**src/rtl/dram_lsu.sv**
```systemverilog
// dram_lsu: load/store front-end for a 32-bit single-port synchronous data RAM.
// Accepts one request at a time, drives the RAM strobes and performs a
// read-modify-write when a store has only some byte enables set.
// The response is registered and held until it is consumed.
// Optional build macro DRAM_LSU_BOUNDS_EN: when defined, a request with
// addr >= DEPTH never reaches the RAM and is answered with rsp_err=1.
module dram_lsu #(
  parameter int DATA_W = 32,
  parameter int ADDR_W = 11,
  parameter int DEPTH  = 16
) (
  input  logic                clk,
  input  logic                reset_n,
  input  logic                req_valid,
  output logic                req_ready,
  input  logic                req_we,
  input  logic [ADDR_W-1:0]   req_addr,
  input  logic [DATA_W-1:0]   req_wdata,
  input  logic [DATA_W/8-1:0] req_be,
  output logic                rsp_valid,
  input  logic                rsp_ready,
  output logic [DATA_W-1:0]   rsp_rdata,
  output logic                rsp_err,
  output logic                busy,
  output logic                dram_ena,
  output logic                dram_rea,
  output logic                dram_wea,
  output logic [ADDR_W-1:0]   dram_addra,
  output logic [DATA_W-1:0]   dram_dia,
  input  logic [DATA_W-1:0]   dram_doa
);

  localparam int BE_W = DATA_W / 8;

  typedef enum logic [2:0] {
    IDLE,
    RD,
    RD_WAIT,
    WR,
    RSP
  } state_t;

  state_t              state;
  state_t              state_nxt;

  logic                lat_we;
  logic [ADDR_W-1:0]   lat_addr;
  logic [DATA_W-1:0]   lat_data;
  logic [BE_W-1:0]     lat_be;
  logic [DATA_W-1:0]   rdata_q;
  logic [DATA_W-1:0]   merged;
  logic                req_fire;
  logic                req_oob;

  assign req_fire = req_valid && (state == IDLE);

`ifdef DRAM_LSU_BOUNDS_EN
  localparam logic [ADDR_W:0] DEPTH_W = (ADDR_W + 1)'(DEPTH);
  logic err_q;

  assign req_oob = ({1'b0, req_addr} >= DEPTH_W);
  assign rsp_err = err_q;

  // Error flag captured at acceptance and held through the response phase.
  always_ff @(posedge clk) begin
    if (!reset_n) begin
      err_q <= 1'b0;
    end else if (req_fire) begin
      err_q <= req_oob;
    end
  end
`else
  assign req_oob = 1'b0;
  assign rsp_err = 1'b0;
`endif

  // State register.
  always_ff @(posedge clk) begin
    if (!reset_n) begin
      state <= IDLE;
    end else begin
      state <= state_nxt;
    end
  end

  // Next-state decode; acceptance branches on operation kind and byte enables.
  always_comb begin
    state_nxt = state;
    unique case (state)
      IDLE: begin
        if (req_fire) begin
          if (req_oob)                  state_nxt = RSP;
          else if (!req_we)             state_nxt = RD;
          else if (&req_be)             state_nxt = WR;
          else if (req_be == '0)        state_nxt = RSP;
          else                          state_nxt = RD;
        end
      end
      RD:      state_nxt = RD_WAIT;
      RD_WAIT: state_nxt = lat_we ? WR : RSP;
      WR:      state_nxt = RSP;
      RSP:     if (rsp_ready) state_nxt = IDLE;
      default: state_nxt = IDLE;
    endcase
  end

  // Byte merge of store data over the word read back from the RAM.
  always_comb begin
    merged = '0;
    for (int unsigned i = 0; i < BE_W; i++) begin
      merged[8*i +: 8] = lat_be[i] ? lat_data[8*i +: 8] : dram_doa[8*i +: 8];
    end
  end

  // Request latch and response data; the merged word overwrites the store data
  // so the WR state can drive dram_dia straight from the latch.
  always_ff @(posedge clk) begin
    if (!reset_n) begin
      lat_we   <= 1'b0;
      lat_addr <= '0;
      lat_data <= '0;
      lat_be   <= '0;
      rdata_q  <= '0;
    end else begin
      unique case (state)
        IDLE: begin
          if (req_fire) begin
            lat_we   <= req_we;
            lat_addr <= req_addr;
            lat_data <= req_wdata;
            lat_be   <= req_be;
            rdata_q  <= '0;
          end
        end
        RD_WAIT: begin
          if (lat_we) lat_data <= merged;
          else        rdata_q  <= dram_doa;
        end
        default: ;
      endcase
    end
  end

  assign req_ready  = (state == IDLE);
  assign rsp_valid  = (state == RSP);
  assign busy       = (state != IDLE);
  assign rsp_rdata  = rdata_q;

  assign dram_ena   = reset_n && ((state == RD) || (state == WR));
  assign dram_rea   = reset_n && (state == RD);
  assign dram_wea   = reset_n && (state == WR);
  assign dram_addra = lat_addr;
  assign dram_dia   = lat_data;

endmodule

```
**config.mk**
```make
export PLATFORM = asap7
export DESIGN_NAME = dram_lsu
export DESIGN_NICKNAME = d
export VERILOG_FILES = /design/src/rtl/dram_lsu.sv
export SDC_FILE = /design/constraint.sdc
export NUM_CORES = 1
export LEC_CHECK = 0
export ABC_CLOCK_PERIOD_IN_PS = 520
export BUFFER_PORTS_ARGS = -buffer_cell BUFx2_ASAP7_75t_R
export CORE_MARGIN = 1.5
export CORE_UTILIZATION = 50
export CORNER = WC
export DETAILED_ROUTE_END_ITERATION = 8
export GPL_TIMING_DRIVEN = 1
export PLACE_DENSITY = 0.8
export RECOVER_POWER = 25
export SLEW_MARGIN = 30
export SYNTH_ARGS = -nofsm -noshare
export SYNTH_HDL_FRONTEND = slang
export SYNTH_SLANG_ARGS = --single-unit
```
**constraint.sdc**
```tcl
# times in ps, capacitances in fF
create_clock -name clk -period 520 [get_ports clk]
set_input_delay 104 -clock clk [delete_from_list [all_inputs] [get_ports clk]]
set_output_delay 104 -clock clk [all_outputs]
set_load 10 [all_outputs]
```
==> results of run 1 <==
==> cell usage in the layout, fill, tap and decap left out <==
cell | synthesis | routed
AND3x1 | 6 | 6
NOR2x1 | 3 | 3
BUFx4f | 0 | 2
AO21x1 | 80 | 80
BUFx12 | 0 | 1
AND5x1 | 1 | 1
BUFx4 | 0 | 9
AND2x4 | 1 | 1
INVx4 | 1 | 1
TIELOx1 | 1 | 1
AOI21x1 | 1 | 1
OA21x2 | 101 | 101
BUFx6f | 13 | 1
OR5x1 | 1 | 1
BUFx10 | 0 | 2
INVx1 | 79 | 79
AO32x1 | 33 | 33
DFFHQNx2 | 0 | 1
AND2x2 | 5 | 5
OAI21x1 | 1 | 1
BUFx2 | 70 | 174
OA211x2 | 18 | 18
NAND2x1 | 13 | 13
NAND2x2 | 1 | 1
BUFx3 | 5 | 4
BUFx12f | 0 | 1
DFFHQNx1 | 83 | 82
==> layout make-up <==
| type | instances | area (µm²) |
|---|---|---|
| inverter | 80 | 3.54 |
| multi-input combinational | 265 | 26.4 |
| tap | 80 | 2.33 |
| sequential | 83 | 24.2 |
| fill | 642 | 47.8 |
| tie | 1 | 0.0437 |
| timing repair buffer | 178 | 13.5 |
| clock buffer | 16 | 1.78 |
==> state kept, by name, indices dropped and copies added (netlist names) <==
name / cells
state: 3
rsp_rdata: 32
lat_be: 4
dram_addra: 11
dram_dia: 32
lat_we: 1
==> cell families after synthesis <==
logic type | count (synthesis) | synth area share (%)
AND/OR/NAND/NOR | 31 | 4.69
other | 1 | 0.0710
AO/OA/AOI/OAI | 234 | 38.1
flip-flops | 83 | 39.3
buffers and inverters | 168 | 17.8
==> through the flow <==
stage | cells | setup WS [ps] | hold WS, ps | total power, mW | instance area (µm²)
global route | 703 | 4.83 | 35.9 | 0.916 | 71.7
CTS | 700 | 5.29 | 40.1 | 0.889 | 71.2
finish | 703 | 22.5 | 43.9 | 0.888 | 71.7
floorplan | 517 | 98.5 | 146 | 0.751 | 61.6
global placement | 684 | 99.3 | 93.7 | 0.793 | 69.4
detailed placement | 684 | 92.4 | 94.5 | 0.798 | 69.4
==> report_power, final <==
| group | internal [mW] | leakage, nW | switching [mW] |
|---|---|---|---|
| Sequential | 0.234 | 224 | 0.0160 |
| Combinational | 0.195 | 643 | 0.347 |
| Clock | 0.0467 | 29.9 | 0.0481 |
| Total | 0.476 | 897 | 0.411 |
==> routing by layer <==
metal	wire (µm)	vias to the layer above	part of all wire, %	track usage, %
M1	-	1916	-	-
M2	571	2530	37	20.1
M3	690	377	45	17.7
M4	169	115	11	3.27
M5	115	0	7.4	4.53
M6	0	0	0	0
M7	0	-	0	0
==> critical path: cells and delay by family, from the launching register on <==
family / cells / cell delay, ps
and+or+nand+nor: 2 / 84
DFF: 1 / 109
buffers and inverters: 2 / 104
==> timing repair <==
item,CTS,global route
setup buffers,0,1
gates cloned,0,0
setup endpoints to repair,1,2
resized for setup,1,1
==> how the worst max path moves through the flow <==
stage                         from       endpoint  slack (ps)  cells after the start
after floorplan            reset_n       dram_rea          99                      4
final                     state[0]      req_ready          22                      4
after global routing      state[0]      req_ready           5                      4
after detailed placement  state[2]  rsp_rdata[19]          92                      5
after global placement    state[2]  rsp_rdata[27]          99                      5
after CTS                 state[0]      req_ready           5                      4
==> impl_results.md, run 1 <==
* Mapped Avg Cell Area at 0.119 µm²
* Max Slew Vio Count at 0
* CTS tree: done
* Worst-Margin Slew at 186 ps
* Layout cell share with drive strength beyond 1 at 51.7%
* Clock skew at 5.21 ps
* DRT iter0 DRCs at 125
* Clock Latency Late Sink at 92 ps
* Final setup viols at 0
* Crit Reg-Reg Endpoint: rsp_rdata[19]
* Hold EP: rsp_rdata[9]
* Status: complete, no violations
* CP Data Required Time at 416 ps
* Power per standard cell area at 12400 nW/µm²
* Post-route DRC at 0
* Fin nets at 702
* Cell count after synthesis at 517
* Worst Hold Class: input port to register
* Syn nets at 601
* GPL Wtd Cong at 0.543
* Grt total ovfl at 0
* Max Fclk at 2.01 GHz
* Crit-path slowest cell: DFFHQNx1
* First-pass GRT wire length at 2.33 mm
* Synth top area share at 39.3%
* Type of origin of the critical path: register
* Hold path startpoint: dram_doa[9]
* Number of synthesized register bits at 83
* Num ports at 166
* Via density at 7.02
* Die H at 14.1 µm
* Final Hold Fails at 0
* Number of buffers created by CTS at 9
* Clock tree sinks at 83
* Register-to-Register Path Depth at 5
* Drt pass-1 iters at 4
* Largest cells by area after synthesis: DFFHQNx1 (39%), OA21x2 (17%), AO21x1 (11%)
* Synth warnings at 1
* Main flop type after synthesis: DFFHQNx1
* Lkg Pwr at 897 nW
* Fin crit share at 95.7%
* Tmin final at 498 ps
* Sequential element share of the synthesized area at 39.3%
* I/O Buffers at 164
* Die area at 199 µm²
* Placed wire-length estimate at 1.14 mm
* Vias post-DR at 4938
* Worst path max stage delay at 109 ps
* Crit end category: primary output
* Vias in the first global route at 4550
* Clock root cell: BUFx4
* Critical-path cell list: AND2x4 -> NAND2x2 -> INVx4 -> BUFx3
* Async S/R FF share, synth at 0%
* Starting Density at 51.5%
* Final core utilization at 60.0%
* Post-Syn Area at 61.6 µm²
* Clock-pin slew on the worst setup and hold paths at 38 ps
* Largest net degree at the start of global routing at 68
* Reg-to-Reg Start: state[2]
* CTS Hold Bufs at 0
* Die X at 14.1 µm
* Clock buffer depth at 2
* Maximum Capacitance Violations at 0
* P&R area growth vs syn at 16.5%
* Accumulated negative setup slack at 0 ps
* Inserted Diodes at 0
* Synth area leader: DFFHQNx1
* Distinct cell type count after synthesis at 21
* RSZ-0062 raised after global routing: no
* Rows at 40
* Top-count cell post-synth: OA21x2
* Worst-case vdd ir drop at 0.00688 V
* WHS Path Cells at 2
* GRT Total Usage at 9.28%
* H-Tree Depth at 3
* Routed Antenna Nets at 0
* CORE AREA at 120 µm²
* Routed wire per std cell at 2.20 µm
* List of most frequent post-synthesis cells: OA21x2 (101), DFFHQNx1 (83), AO21x1 (80), INVx1 (79), BUFx2 (70)
* Headroom to the max-slew limit at 41.9%
* Crit Path Class: register to primary output
* WL final at 1.55 mm
* Worst Path Arrival at 394 ps
* Internal reg-to-reg setup slack at 82 ps
* CP max FO at 26
(Power assumes the default switching activity.)
==> run 2, diff against run 1 <==
- CORE_UTILIZATION: 50 -> 30
- HOLD_SLACK_MARGIN: unset -> 5.0
- PLACE_DENSITY: 0.8 -> unset
- RECOVER_POWER: 25 -> 50
==> run 2 against run 1 <==
Wire length increased by 11%. Flip-flop and latch count did not move. Die area grew 51%. Global-route usage decreased by 2.5 points. Critical endpoint is now dram_wea. Utilization is 24 points lower. Count of clock-buffer cells in the layout down 3. First-iteration DRC count fell by 31%. Via count grew 1.2%. Cell count increased by 3.0%. Fmax about the same.
==> impl_results.md, run 2 (synthesized netlist as in run 1, its figures left out) <==
* Clock buffer depth at 2
* Status: complete, no violations
* Reg-to-Reg Start: state[1]
* Inserted Diodes at 0
* Layout cell share with drive strength beyond 1 at 51.5%
* Accumulated negative setup slack at 0 ps
* Final setup viols at 0
* GPL Wtd Cong at 0.546
* Post-route DRC at 0
* Crit Path Class: register to primary output
* Crit-path slowest cell: DFFHQNx1
* Filler cells at 1032
* Rows at 52
* Number of buffers created by CTS at 9
* Clock root cell: BUFx4
* Register-to-Register Path Depth at 5
* Clock Latency Late Sink at 94 ps
* Final Hold Fails at 0
* Die H at 17.3 µm
* Commonest cells after routing, fill and taps aside: BUFx2 (174), OA21x2 (101), DFFHQNx1 (82)
* Via density at 6.90
* Placed wire-length estimate at 1.28 mm
* Storage element area at 24.2 µm²
* Fin crit share at 95.7%
* Hold path startpoint: dram_doa[3]
* Origin of the worst setup path: state[0]
* Worst-case vdd ir drop at 0.00219 V
* Crit end category: primary output
* RSZ-0062 raised after global routing: no
* CP Data Required Time at 416 ps
* Vias post-DR at 4996
* WHS Path Cells at 2
* Clock skew at 5.50 ps
* Placed cells at 708
* Worst Path Arrival at 393 ps
* Grt total ovfl at 0
* Headroom to the max-slew limit at 38.5%
* Commonest non-fill, non-tap cell in the layout: BUFx2
* P&R area growth vs syn at 16.6%
* Routed Antenna Nets at 0
* WL final at 1.72 mm
* Clock tree sinks at 83
* Worst Hold Class: input port to register
* Max Slew Vio Count at 0
* Worst-Margin Slew at 197 ps
* Vias in the first global route at 4697
* Die X at 17.3 µm
* First-pass GRT wire length at 2.57 mm
* Starting Density at 30.7%
* Post-Layout Cell Count at 724
* DRT iter0 DRCs at 86
* Tmin final at 497 ps
* Clock-pin slew on the worst setup and hold paths at 40 ps
* Routed wire per std cell at 2.38 µm
* CTS tree: done
* Multi-input gate area at 26.4 µm²
* GRT Total Usage at 6.81%
* H-Tree Depth at 3
* Die area at 300 µm²
* Maximum Capacitance Violations at 0
* Fin nets at 701
* Power per standard cell area at 12300 nW/µm²
* CP max FO at 5
* Drt pass-1 iters at 3
* CORE AREA at 201 µm²
* Worst path max stage delay at 108 ps
* Type of origin of the critical path: register
* Max Fclk at 2.01 GHz
* I/O Buffers at 164
* Critical-path cell list: INVx1 -> AND3x1 -> AND2x2 -> BUFx2
* Lkg Pwr at 883 nW
* Largest net degree at the start of global routing at 45
* Num ports at 166
[run 2: changes by cell type in the layout (fill, tap and decap cells not counted)]
cell,previous run,this run
BUFx12,1,0
BUFx3,4,3
INVx4,1,0
BUFx12f,1,0
BUFx6f,1,0
INVx3,0,1
INVx5,0,1
[run 2: per-stage QoR]
| stage | total power [mW] | hold WS [ps] | utilization, % | setup WS [ps] | instance area [µm²] |
|---|---|---|---|---|---|
| floorplan | 0.751 | 146 | - | 98.5 | 61.6 |
| global placement | 0.799 | 94.0 | 34.8 | 89.1 | 70.0 |
| detailed placement | 0.802 | 94.9 | 34.8 | 84.0 | 70.0 |
| CTS | 0.893 | 38.3 | 35.8 | 3.44 | 71.8 |
| global route | 0.917 | 34.4 | 35.7 | 2.95 | 71.8 |
| finish | 0.886 | 41.2 | 35.7 | 22.5 | 71.8 |
[run 2: final cells by class]
| class | count | share of cell area [%] |
|---|---|---|
| sequential | 83 | 33.7 |
| tie | 1 | 0.0609 |
| clock buffer | 13 | 2.11 |
| multi-input combinational | 265 | 36.7 |
| tap | 104 | 4.22 |
| timing repair buffer | 177 | 18.1 |
| inverter | 80 | 4.95 |
| clock inverter | 1 | 0.102 |
[run 2: worst paths after layout]
| check | to | slack, ps |
|---|---|---|
| setup / recovery | dram_wea | 23 |
| hold reg to reg | rsp_rdata[28] | 95 |
| hold / removal | rsp_rdata[3] | 41 |
| setup reg to reg | rsp_rdata[15] | 89 |
[run 2: what timing repair did]
item / in CTS / in global routing
gates resized for setup: 1 / 2
hold buffers: 0 / 0
pin swaps: 0 / 0
setup buffers: 2 / 0
endpoints found under the setup margin: 2 / 1
[run 2: critical path: cells and delay by family (launching register included)]
kind | cells | cell delay [ps]
and+or+nand+nor | 2 | 95
DFF | 1 | 108
buffers and inverters | 2 | 96
[run 2: layer usage]
metal | global-route usage (%) | up-vias | routed length [µm]
M3 | 12.4 | 338 | 736
M7 | 0 | - | 0
M5 | 3.61 | 0 | 131
M4 | 2.71 | 115 | 169
M2 | 14.9 | 2631 | 682
M1 | - | 1912 | -
M6 | 0 | 0 | 0
[run 2: where the power goes]
| group | internal, mW | switching (mW) | leakage, nW | total, mW |
|---|---|---|---|---|
| Sequential | 0.234 | 0.0160 | 224 | 0.250 |
| Combinational | 0.194 | 0.350 | 631 | 0.545 |
| Clock | 0.0418 | 0.0495 | 27.2 | 0.0913 |
